--- src/rtl/led_pwm_driver.sv ---
// LED PWM output stage: 15-tick PWM per LED with duty slewing one step every RAMP_PERIODS periods.
// Enables and targets are sampled only on the period boundary; led is registered (1 clk latency).
module led_pwm_driver #(
   parameter int PRESCALE     = 4,
   parameter int RAMP_PERIODS = 8,
   parameter bit INVERT       = 1'b0
) (
   input  logic        clk,
   input  logic        reset,
   input  logic [12:1] vec,
   input  logic [4:1]  pwm [1:2],
   output logic [12:1] led,
   output logic        period_start,
   output logic [4:1]  duty1,
   output logic [4:1]  duty2
);

   localparam int            PW        = (PRESCALE > 1) ? $clog2(PRESCALE) : 1;
   localparam int            RW        = (RAMP_PERIODS > 1) ? $clog2(RAMP_PERIODS) : 1;
   localparam logic [PW-1:0] PRE_MAX   = PW'(PRESCALE - 1);
   localparam logic [RW-1:0] RC_MAX    = RW'(RAMP_PERIODS - 1);
   localparam logic [3:0]    PHASE_MAX = 4'd14;

   logic [PW-1:0] pre;
   logic [3:0]    phase;
   logic [RW-1:0] rc;
   logic [3:0]    cur1;
   logic [3:0]    cur2;
   logic [12:1]   vec_sh;
   logic [12:1]   raw;
   logic          tick;
   logic          boundary;
   logic          rc_wrap;
   logic          lit1;
   logic          lit2;

   assign tick     = (pre == PRE_MAX);
   assign boundary = tick && (phase == PHASE_MAX);
   assign rc_wrap  = (rc == RC_MAX);

   // One step toward the target; never overshoots because equality holds.
   function automatic logic [3:0] slew(input logic [3:0] c, input logic [3:0] t);
      if (c < t)
         return c + 4'd1;
      else if (c > t)
         return c - 4'd1;
      else
         return c;
   endfunction

   always_ff @(posedge clk or posedge reset) begin
      if (reset) begin
         pre   <= '0;
         phase <= '0;
      end else if (tick) begin
         pre   <= '0;
         phase <= (phase == PHASE_MAX) ? 4'd0 : phase + 4'd1;
      end else begin
         pre   <= pre + PW'(1);
      end
   end

   always_ff @(posedge clk or posedge reset) begin
      if (reset) begin
         rc     <= '0;
         cur1   <= '0;
         cur2   <= '0;
         vec_sh <= '0;
      end else if (boundary) begin
         vec_sh <= vec;
         rc     <= rc_wrap ? '0 : rc + RW'(1);
         if (rc_wrap) begin
            cur1 <= slew(cur1, pwm[1]);
            cur2 <= slew(cur2, pwm[2]);
         end
      end
   end

   // cur = 15 exceeds every phase value, so the LED stays lit all period.
   assign lit1 = (phase < cur1);
   assign lit2 = (phase < cur2);
   assign raw  = vec_sh & {{6{lit2}}, {6{lit1}}};

   always_ff @(posedge clk or posedge reset) begin
      if (reset) begin
         led          <= {12{INVERT}};
         period_start <= 1'b0;
      end else begin
         led          <= INVERT ? ~raw : raw;
         period_start <= boundary;
      end
   end

   assign duty1 = cur1;
   assign duty2 = cur2;

endmodule

--- config.mk ---
export PLATFORM = asap7
export DESIGN_NAME = led_pwm_driver
export DESIGN_NICKNAME = d
export VERILOG_FILES = /design/src/rtl/led_pwm_driver.sv
export SDC_FILE = /design/constraint.sdc
export NUM_CORES = 1
export LEC_CHECK = 0
export BUFFER_PORTS_ARGS = -buffer_cell BUFx2_ASAP7_75t_R
export CORE_UTILIZATION = 56
export CORNER = WC
export DETAILED_ROUTE_END_ITERATION = 8
export PLACE_DENSITY = 0.83
export SYNTH_ARGS = -nofsm -noshare
export SYNTH_HDL_FRONTEND = slang
export SYNTH_SLANG_ARGS = --single-unit
--- constraint.sdc ---
# times in ps, capacitances in fF
create_clock -name clk -period 670 [get_ports clk]
set_input_delay 134 -clock clk [delete_from_list [all_inputs] [get_ports clk]]
set_output_delay 134 -clock clk [all_outputs]
set_load 10 [all_outputs]
# == After elaboration in Yosys (flattened, before gate mapping) ==
# Index checks and enable logic that the tools add are counted.
# classes
add_sub_neg,7
n_mul,0
div,0
n_lt_le_gt_ge,6
n_eq_ne,3
shift,0
mux,7
bitwise_logic,1
n_reduce_logical,5
# op_table
op,n
4-bit two-way mux,5
4-bit < comparator,4
4-bit by 1-bit adder with 4-bit output (second input constant),3
12-bit AND,1
4-bit greater-than comparator,2
4-bit by 1-bit subtractor with 4-bit output (second input constant),2
3-bit AND reduction,2
4-bit equality test (second input constant),1
2-bit nonzero test,2
3-bit by 1-bit adder with 3-bit output (second input constant),1
3-bit equality test (second input constant),1
3-bit two-way mux,1
2-bit by 1-bit adder with 2-bit output (second input constant),1
2-bit equality test (second input constant),1
2-bit two-way mux,1
1-bit logical AND,1
# word_totals
regBits,42
latchBits,0
ram_bits,0
mem_bits_ro,0
in_bits,22
out_inout_bits,21
wordCells,37
mem_count,0

# == Depth between registers and ports, before layout ==
# Gate-level depths: netlist of run 1.
# logic_depth
ltp_word,3
mapped_depth,9
depth_no_buf,8

# == Least setup slack after synthesis of run 1 ==
# No wires, ideal clock.
# synth_path
path_type,reg2reg
start,"register cur2[2], in the netlist duty2[3]"
end,"register cur2[2], in the netlist duty2[3]"
setup_ps,34.1
arrival_time_ps,489.0
required_time_ps,635.9
setup_slack_ps,146.8
path_stages_with_launch,10
n_path_buf,1
period_less_slack_ps,523.2
cell_sequence,DFFASRHQNx1 > BUFx3 > INVx1 > OA21x2 > AO221x1 > INVx1 > FAx1 > XNOR2x1 > AND2x2 > XNOR2x2
# synth_via
elab_chain_len,3
word_cells_on_any_way,8
cone_classes,2 x add/sub; 2 x order compare; 2 x mux; 2 x reduce/logical
# synth_lines
item,line_no,rtl
start: declaration,28,logic [3:0] cur2;
start signal: assignment,74,"cur2 <= slew(cur2, pwm[2]);"
"4-bit by 1-bit subtractor with 4-bit output, or another cell as far along",46,return c - 4'd1;
4-bit two-way mux or 2-bit nonzero test (tied branches),-,
4-bit two-way mux or 3-bit AND reduction (tied branches),-,
# Parallel ways exist; a longest one is shown, timed or not. The select of a mux whose other input is x is not followed.
# A chain may end at the register's enable or synchronous reset.

# == Worst setup path after layout of run 1 ==
# Ends and elaborated chain as after synthesis.

==> results.yml, run 1 <==
setup_path:
  arrival_ps: 570
  r2r_end: "duty2[3]"
  worstSetupEndpoint: "duty2[3]"
  timing.critical_path.from: "duty2[3]"
  cp_num_cells: 8
  regToRegStartpoint: "duty2[3]"
  crit_family: "XOR/XNOR gates"
  crit_required_ps: 732
  crit_chain: "XOR2x2 > AND4x1 > AO221x1 > INVx1 > FAx1 > XNOR2x1 > AND2x2 > XNOR2x2"
  critical_path_class: "reg2reg"
  ff2ff_path_depth: 8
  cp_max_fo: 7
  reg2reg_slack_ps: 162
  cp-start-kind: "flip-flop"
  crit_buf_inv: 1
  critPathMaxStageDelay_ps: 141
  critPathSlowestCell: "DFFASRHQNx1"
  endpoint_kind: "flip-flop"
floorplan:
  start_util_pct: 58.6
  row_count: 26
  dieArea_um2: 86.3
  io_pins: 43
  core_um2: 50.8
  die_w_um: 9.29
  die_height_um: 9.29
cts:
  cts.repair.resized: 0
  clkLatencyLatePin_ps: 82
  clk_path_buf_depth: 2
  cts_tree: "built"
  postCtsHoldBufs: 0
  cts.sinks: 42
  clk_pin_slew_ps: 60
  cts-root-buf: "BUFx2"
  h-tree-depth: 2
  cts_setup_buffers: 0
  cts_buffers: 5
synth:
  synth_warnings: 1
  synthCells: 191
  synth_top_area_share_pct: 53.5
  postSynthAreaPerCell_um2: 0.156
  synth_area_um2: 29.8
  ys_seq_elements: 42
  synth.area.top_cells: "DFFASRHQNx1 53%, NAND2x1 5.9%, OA21x2 5.5%"
  yosysSeqAreaShare_pct: 53.5
  synth_top_cell_by_area: "DFFASRHQNx1"
  synth_cell_types: 28
  synthFlopType: "DFFASRHQNx1"
  synthArstFlopShare_pct: 100
final_layout:
  mostFrequentLayoutCell: "BUFx2"
  final.fill_count: 285
  seq_area_um2: 15.9
  nets: 302
  area_growth_pct: 22.7
  final_core_util_pct: 71.9
  final_area_um2: 36.5
  multi_input_area_um2: 12.0
  drive_gt1_share_pct: 33.7
  instances_no_fill: 331
  diodes: 0
  final_cell_mix: "50 x BUFx2, 42 x DFFASRHQNx1, 42 x TIEHIx1, 31 x INVx1, 20 x NAND2x1"
timing:
  post-route-worst-setup-slack_ps: 162
  post-route-period-util_pct: 75.8
  fmax_mhz: 1970
  finalCriticalPeriod_ps: 508
  skew_ps: 9.03
  timing.final.hold_violations: 0
  setup-tns-final_ps: 0
  setup_viol: 0
  slew_viol_final: 0
  tightest_slew_ps: 189
  rsz0062_at_grt: "false"
  slew_headroom_pct: 41.0
outcome:
  outcome: "completed"
route:
  wire_per_inst_um: 1.35
  vias: 1915
  drt-vias-per-instance: 5.79
  ant_nets: 0
  firstDrtPassIters: 4
  dr.first_iter.drc_count: 18
  remaining_drc_errors: 0
  drt-total-wl_um: 446
hold_path:
  holdPathStages: 2
  hold_class: "in2reg"
job:
  cap_viol_max_count: 0
placement:
  place_hpwl_um: 346
  pre_cts_ws_ps: 148
  io_buffers: 42
  dpl-instance-area_um2: 35.9
  gp_congestion: 0.542
  dpl.cell_count: 323
pwr:
  power.density_mw_per_mm2: 2070
  p_leak_nw: 371
  irDropWorstVdd_mv: 0.675
global_route:
  first_global_vias: 1853
  grt_usage_pct: 7.07
  grt_max_degree: 29
  overflow: 0
  grt_pass1_wl_um: 783
-- flip-flops by register name, indices dropped and copies added (netlist names) --
name,cells
duty1,4
duty2,4
led,12
period_start,1
phase,4
pre,2
rc,3
vec_sh,12
-- cells by family after synthesis --
kind of cell,after synthesis,synth area share (%)
AND/OR/NAND/NOR,60,18.3
adder cells (fa/ha/maj),8,4.02
flip-flops,42,53.5
buffers and inverters,37,5.97
other,1,0.147
AO/OA/AOI/OAI,30,11.0
XOR/XNOR,13,7.10
-- worst min path at each step --
stage                     startpoint   endpoint  slack (ps)
after global routing          vec[8]  vec_sh[8]          66
after CTS                     vec[8]  vec_sh[8]          71
after global placement    vec_sh[10]    led[10]          88
after detailed placement  vec_sh[11]    led[11]          90
after floorplan               pre[0]     pre[0]          87
final                         vec[8]  vec_sh[8]          74
-- synthesized netlist by cell type (2+ instances only) --
| library cell | number |
|---|---|
| AND2x2 | 2 |
| AND3x1 | 2 |
| AND5x1 | 3 |
| AO21x1 | 5 |
| AO22x1 | 2 |
| AOI22x1 | 2 |
| BUFx2 | 4 |
| DFFASRHQNx1 | 42 |
| FAx1 | 2 |
| INVx1 | 32 |
| MAJx2 | 6 |
| NAND2x1 | 20 |
| NOR2x1 | 16 |
| OA21x2 | 16 |
| OAI21x1 | 2 |
| OR2x2 | 5 |
| OR3x1 | 6 |
| OR4x1 | 3 |
| OR5x1 | 2 |
| XNOR2x1 | 2 |
| XNOR2x2 | 5 |
| XOR2x2 | 6 |
-- metal layers --
metal	routed length (um)	up-vias	track usage [%]	part of all wire, %
M5	28	0	4.11	6.3
M7	0	-	0	0
M3	231	116	13.7	52
M2	151	1032	14.5	34
M4	36	35	2.58	8.1
M6	0	0	0	0
M1	-	732	-	-
-- layout make-up --
class | instances | area share (%)
repair buffers | 44 | 8.78
multi-input cells | 111 | 32.9
inverters | 32 | 3.87
clock buffers | 6 | 1.20
flip-flops and latches | 42 | 43.6
clock inverters | 2 | 0.439
well taps | 52 | 4.15
tie cells | 42 | 5.03
-- through the flow --
step                power (mW)  hold WS [ps]
floorplan               0.0473          86.6
global placement        0.0501          88.0
detailed placement      0.0502          90.0
CTS                     0.0763          71.1
global route            0.0787          66.3
finish                  0.0757          73.8
-- where the power goes --
part / total, mW / internal (mW) / switching [mW]
Combinational: 0.0116 / 0.00453 / 0.00678
Clock: 0.0267 / 0.00827 / 0.0184
Sequential: 0.0374 / 0.0363 / 0.00100
Note: power is estimated with default switching activity, not from simulation.
==> inputs of run 2 (changes only) <==
==> constraint.sdc (replaced) <==
# times in ps, capacitances in fF
create_clock -name clk -period 510 [get_ports clk]
set_input_delay 102 -clock clk [delete_from_list [all_inputs] [get_ports clk]]
set_output_delay 102 -clock clk [all_outputs]
set_load 10 [all_outputs]
==> run 2 against run 1 <==
Fmax is 5.1% higher; via count is 0.84% higher; critical path type unchanged; global-route usage is 0.20 points lower; clock-buffer cell count stayed put; combinational power is 40% higher; cell count is 2.4% higher; critical path depth stayed put; sequential cell count stayed put; sequential power is 30% higher; critical endpoint unchanged.
==> results.yml, run 2 (synthesis gave the netlist of run 1 again) <==
outcome:
  outcome: "completed"
pwr:
  switching_share_pct: 34.6
  power.density_mw_per_mm2: 2690
  p_comb_share_pct: 16.2
  cellInternalPower_mw: 0.0649
  clock_power_share_pct: 35.2
  irDropWorstVdd_mv: 0.716
  power_frac_seq_pct: 48.6
  netSwitchingPower_mw: 0.0346
  p_leak_nw: 385
  finalPower_mw: 0.0999
setup_path:
  arrival_ps: 544
  crit_required_ps: 572
  ff2ff_path_depth: 8
  reg2reg_slack_ps: 27
  critical_path_class: "reg2reg"
  cp_max_fo: 4
  cp-start-kind: "flip-flop"
  regToRegStartpoint: "duty2[3]"
  worstSetupEndpoint: "duty2[3]"
  endpoint_kind: "flip-flop"
  r2r_end: "duty2[3]"
  timing.critical_path.from: "duty2[3]"
cts:
  cts.sinks: 42
  cts.repair.resized: 0
  cts_tree: "built"
  postCtsHoldBufs: 0
  h-tree-depth: 2
  cts_setup_buffers: 0
  clk_pin_slew_ps: 60
  cts_buffers: 5
  clkLatencyLatePin_ps: 81
  clk_path_buf_depth: 2
  cts-root-buf: "BUFx2"
route:
  wl_m4_um: 42
  ant_nets: 0
  m2Wirelength_um: 154
  dr.first_iter.drc_count: 37
  vias: 1931
  dr_wl_m3_um: 230
  drt-total-wl_um: 456
  remaining_drc_errors: 0
  firstDrtPassIters: 3
  wire_per_inst_um: 1.35
  drt-vias-per-instance: 5.70
timing:
  timing.final.hold_violations: 0
  setup_viol: 0
  finalCriticalPeriod_ps: 483
  slew_viol_final: 0
  slew_headroom_pct: 40.6
  setup-tns-final_ps: 0
  rsz0062_at_grt: "false"
  fmax_mhz: 2070
  skew_ps: 8.56
  post-route-period-util_pct: 94.7
  tightest_slew_ps: 190
hold_path:
  hold_class: "in2reg"
final_layout:
  final_cell_mix: "57 x BUFx2, 42 x DFFASRHQNx1, 42 x TIEHIx1, 30 x INVx1, 20 x NAND2x1"
  final_area_um2: 37.1
  diodes: 0
  final.fill_count: 281
  reg_top3: "led (12), vec_sh (12)"
  nets: 310
  area_growth_pct: 24.7
  instances_no_fill: 339
  mostFrequentLayoutCell: "BUFx2"
  multi_input_area_um2: 12.0
  seq_area_um2: 15.9
  final_core_util_pct: 73.1
  drive_gt1_share_pct: 35.9
floorplan:
  die_height_um: 9.29
  row_count: 26
  core_um2: 50.8
  io_pins: 43
  start_util_pct: 58.6
  die_w_um: 9.29
  dieArea_um2: 86.3
placement:
  gp_congestion: 0.562
  place_hpwl_um: 355
  dpl-instance-area_um2: 36.5
  dpl.cell_count: 331
  io_buffers: 42
global_route:
  grt_pass1_wl_um: 769
  grt_max_degree: 29
  overflow: 0
  grt_usage_pct: 6.87
  first_global_vias: 1835
job:
  cap_viol_max_count: 0
-- run 2: cell type report --
cell class / instances / share of cell area [%]
Clock buffer: 6 / 1.18
Inverter: 32 / 3.85
Clock inverter: 2 / 0.432
Tap cell: 52 / 4.08
Tie cell: 42 / 4.95
Multi-Input combinational cell: 111 / 32.4
Sequential cell: 42 / 42.9
Timing Repair Buffer: 52 / 10.2
-- run 2: per-layer routing --
layer / GRT usage [%] / up-vias / share of wire (%)
M1: - / 749 / -
M2: 13.3 / 1039 / 34
M3: 14.1 / 111 / 50
M4: 2.67 / 32 / 9.2
M5: 3.62 / 0 / 5.9
M6: 0 / 0 / 0
M7: 0 / - / 0
-- run 2: power groups by stage --
stage          combinational [mW]  clock (mW)  sequential [mW]
3_5_place_dp               0.0161           0           0.0502
4_1_cts                    0.0162      0.0359           0.0486
3_3_place_gp               0.0160           0           0.0502
2_1_floorplan              0.0122           0           0.0500
5_1_grt                    0.0171      0.0375           0.0486
6_report                   0.0162      0.0351           0.0486
-- run 2: worst min-delay path by stage --
stage	from	end	slack [ps]	depth (start not counted)
after detailed placement	vec_sh[9]	led[9]	89	1
after global routing	vec[1]	vec_sh[1]	38	2
after floorplan	pre[0]	pre[0]	87	0
after CTS	vec[7]	vec_sh[7]	40	2
after global placement	vec_sh[9]	led[9]	88	1
final	vec[7]	vec_sh[7]	42	2
-- run 2: critical path, stage by stage, from the launching register on --
cell         delay [ps]
DFFASRHQNx1         128
XOR2x2               67
AND4x1               41
AO221x1              38
INVx1                30
FAx1                 46
XNOR2x1              45
AND2x2               34
XNOR2x2              32
-- run 2: stage by stage --
step	hold WS [ps]	setup slack (ps)
finish	42.4	27.1
global route	37.6	13.3
CTS	40.1	28.8
detailed placement	89.2	27.1
global placement	87.9	33.9
floorplan	86.6	2.32
==> inputs of run 3 (changes only) <==
--- a/config.mk
+++ b/config.mk
@@ -5,8 +5,10 @@
 export SDC_FILE = /design/constraint.sdc
 export NUM_CORES = 1
 export LEC_CHECK = 0
+export ABC_AREA = 1
 export BUFFER_PORTS_ARGS = -buffer_cell BUFx2_ASAP7_75t_R
-export CORE_UTILIZATION = 56
+export CAP_MARGIN = 20
+export CORE_UTILIZATION = 57
 export CORNER = WC
 export DETAILED_ROUTE_END_ITERATION = 8
 export PLACE_DENSITY = 0.83
==> run 3 against run 2 <==
Core utilization decreased by 3.8 points; wire length increased by 19%; critical path type is now reg2out; first-iteration DRC count decreased by 65%; design area rose by 16%.
==> results.yml, run 3 <==
synth:
  postSynthAreaPerCell_um2: 0.154
  synth_area_um2: 36.6
  synth_top_area_share_pct: 43.5
  synthArstFlopShare_pct: 100
  synth_cell_types: 30
  synth_warnings: 1
  synthTopCellsByCount: "42 x DFFASRHQNx1, 32 x INVx1, 24 x NAND2x1, 23 x NOR2x1, 15 x AO21x1"
  yosysMostFrequentCell: "DFFASRHQNx1"
  ys_seq_elements: 42
  synthCells: 238
  synth.area.top_cells: "DFFASRHQNx1 43%, AOI211x1 5.7%, NAND2x1 5.7%"
  synth_top_cell_by_area: "DFFASRHQNx1"
  synthFlopType: "DFFASRHQNx1"
  yosysSeqAreaShare_pct: 43.5
floorplan:
  die_w_um: 10.0
  start_util_pct: 58.9
  row_count: 29
  dieArea_um2: 100
  die_height_um: 10.0
  io_pins: 43
  core_um2: 62.2
route:
  dr_wl_m3_um: 273
  wl_m4_um: 52
  routed.top_layer: "M5"
  drt-vias-per-instance: 5.67
  dr.first_iter.drc_count: 13
  drt-total-wl_um: 543
  remaining_drc_errors: 0
  wire_per_inst_um: 1.43
  ant_nets: 0
  vias: 2161
  m2Wirelength_um: 197
  firstDrtPassIters: 2
placement:
  io_buffers: 42
  pre_cts_ws_ps: 72.1
  dpl.cell_count: 374
  gp_congestion: 0.495
  dpl-instance-area_um2: 42.3
  place_hpwl_um: 428
pwr:
  switching_share_pct: 31.3
  netSwitchingPower_mw: 0.0326
  clock_power_share_pct: 42.0
  power.density_mw_per_mm2: 2420
  p_leak_nw: 436
  p_comb_share_pct: 13.9
  cellInternalPower_mw: 0.0712
  irDropWorstVdd_mv: 1.21
  power_frac_seq_pct: 44.1
setup_path:
  arrival_ps: 380
  critPathMaxStageDelay_ps: 137
  critPathSlowestCell: "DFFASRHQNx1"
  crit_buf_inv: 3
  critical_path_class: "reg2out"
  crit_family: "buffers and inverters"
  path_common_cell: "BUFx2"
  crit_chain: "BUFx2 > INVx2 > BUFx2"
  crit_required_ps: 408
  reg2reg_slack_ps: 75
  cp-start-kind: "flip-flop"
  cp_max_fo: 8
  endpoint_kind: "output pin"
final_layout:
  diodes: 0
  nets: 347
  mostFrequentLayoutCell: "BUFx2"
  final_area_um2: 43.1
  instances_no_fill: 381
  final_cell_mix: "54 x BUFx2, 42 x DFFASRHQNx1, 42 x TIEHIx1, 31 x INVx1, 24 x NAND2x1"
  final.fill_count: 335
  drive_gt1_share_pct: 29.1
  area_growth_pct: 17.6
  reg_top3: "led (12), vec_sh (12)"
cts:
  postCtsHoldBufs: 0
  cts.sinks: 42
  clk_path_buf_depth: 2
  cts.repair.resized: 0
  h-tree-depth: 2
  cts_setup_buffers: 0
  clkLatencyLatePin_ps: 79
  cts_tree: "built"
  cts_buffers: 5
  cts-root-buf: "BUFx2"
  clk_pin_slew_ps: 56
job:
  cap_viol_max_count: 0
timing:
  whs_ps: 42.6
  timing.final.hold_violations: 0
  fmax_mhz: 2080
  setup-tns-final_ps: 0
  rsz0062_at_grt: "false"
  slew_headroom_pct: 41.4
  post-route-period-util_pct: 94.4
  setup_viol: 0
  skew_ps: 8.38
  finalCriticalPeriod_ps: 481
  post-route-worst-setup-slack_ps: 28.5
  slew_viol_final: 0
  tightest_slew_ps: 187
global_route:
  grt_usage_pct: 7.26
  grt_pass1_wl_um: 949
  overflow: 0
  grt_max_degree: 29
  first_global_vias: 2103
outcome:
  outcome: "completed"
hold_path:
  hold_class: "in2reg"
[run 3: per-stage QoR]
stage | power (mW) | utilization (%)
floorplan | 0.0584 | -
global placement | 0.0619 | 68.1
detailed placement | 0.0620 | 68.1
CTS | 0.105 | 69.3
global route | 0.108 | 69.3
finish | 0.104 | 69.3
[run 3: kinds of logic after synthesis]
| kind of cell | Yosys count | share of synthesized area, % |
|---|---|---|
| adders and majority gates | 4 | 1.83 |
| and+or+nand+nor | 75 | 22.6 |
| other | 1 | 0.119 |
| buffers and inverters | 52 | 8.96 |
| AOI/OAI and AO/OA | 50 | 16.7 |
| xor gates and xnor gates | 14 | 6.33 |
| DFF | 42 | 43.5 |
[run 3: worst paths after layout]
check,start,to,cells after the start
max,duty1[4],duty1[4],3
min,vec[10],vec_sh[10],2
max reg2reg,duty2[3],duty2[2],6
min reg2reg,vec_sh[12],led[12],1
max in group asynchronous,reset,vec_sh[12],3
min in group asynchronous,reset,phase[0],2
[run 3: final cells by class]
cell class / instances / area, um^2 / area share, %
Clock buffer: 7 / 0.773 / 1.79
Tap cell: 58 / 1.69 / 3.93
Multi-Input combinational cell: 143 / 17.4 / 40.3
Inverter: 39 / 1.82 / 4.23
Tie cell: 42 / 1.84 / 4.26
Timing Repair Buffer: 50 / 3.66 / 8.49
Sequential cell: 42 / 15.9 / 37.0
[run 3: power groups by stage]
stage	Combinational (mW)	Clock, mW	Sequential, mW
floorplan	0.0109	0	0.0474
global placement	0.0144	0	0.0476
detailed placement	0.0144	0	0.0476
CTS	0.0145	0.0446	0.0460
global route	0.0154	0.0463	0.0460
finish	0.0145	0.0437	0.0460
[run 3: worst register-to-register path, stage delays in order (launching register included)]
cell	delay [ps]
DFFASRHQNx1	142
XOR2x1	58
NAND2x1	30
OAI21x1	42
INVx1	34
FAx1	67
OA21x2	43
[run 3: routing by layer]
metal	vias up	GRT usage, %
M1	858	-
M2	1177	15.8
M3	99	14.7
M4	27	2.65
M5	0	2.30
M6	0	0
M7	-	0
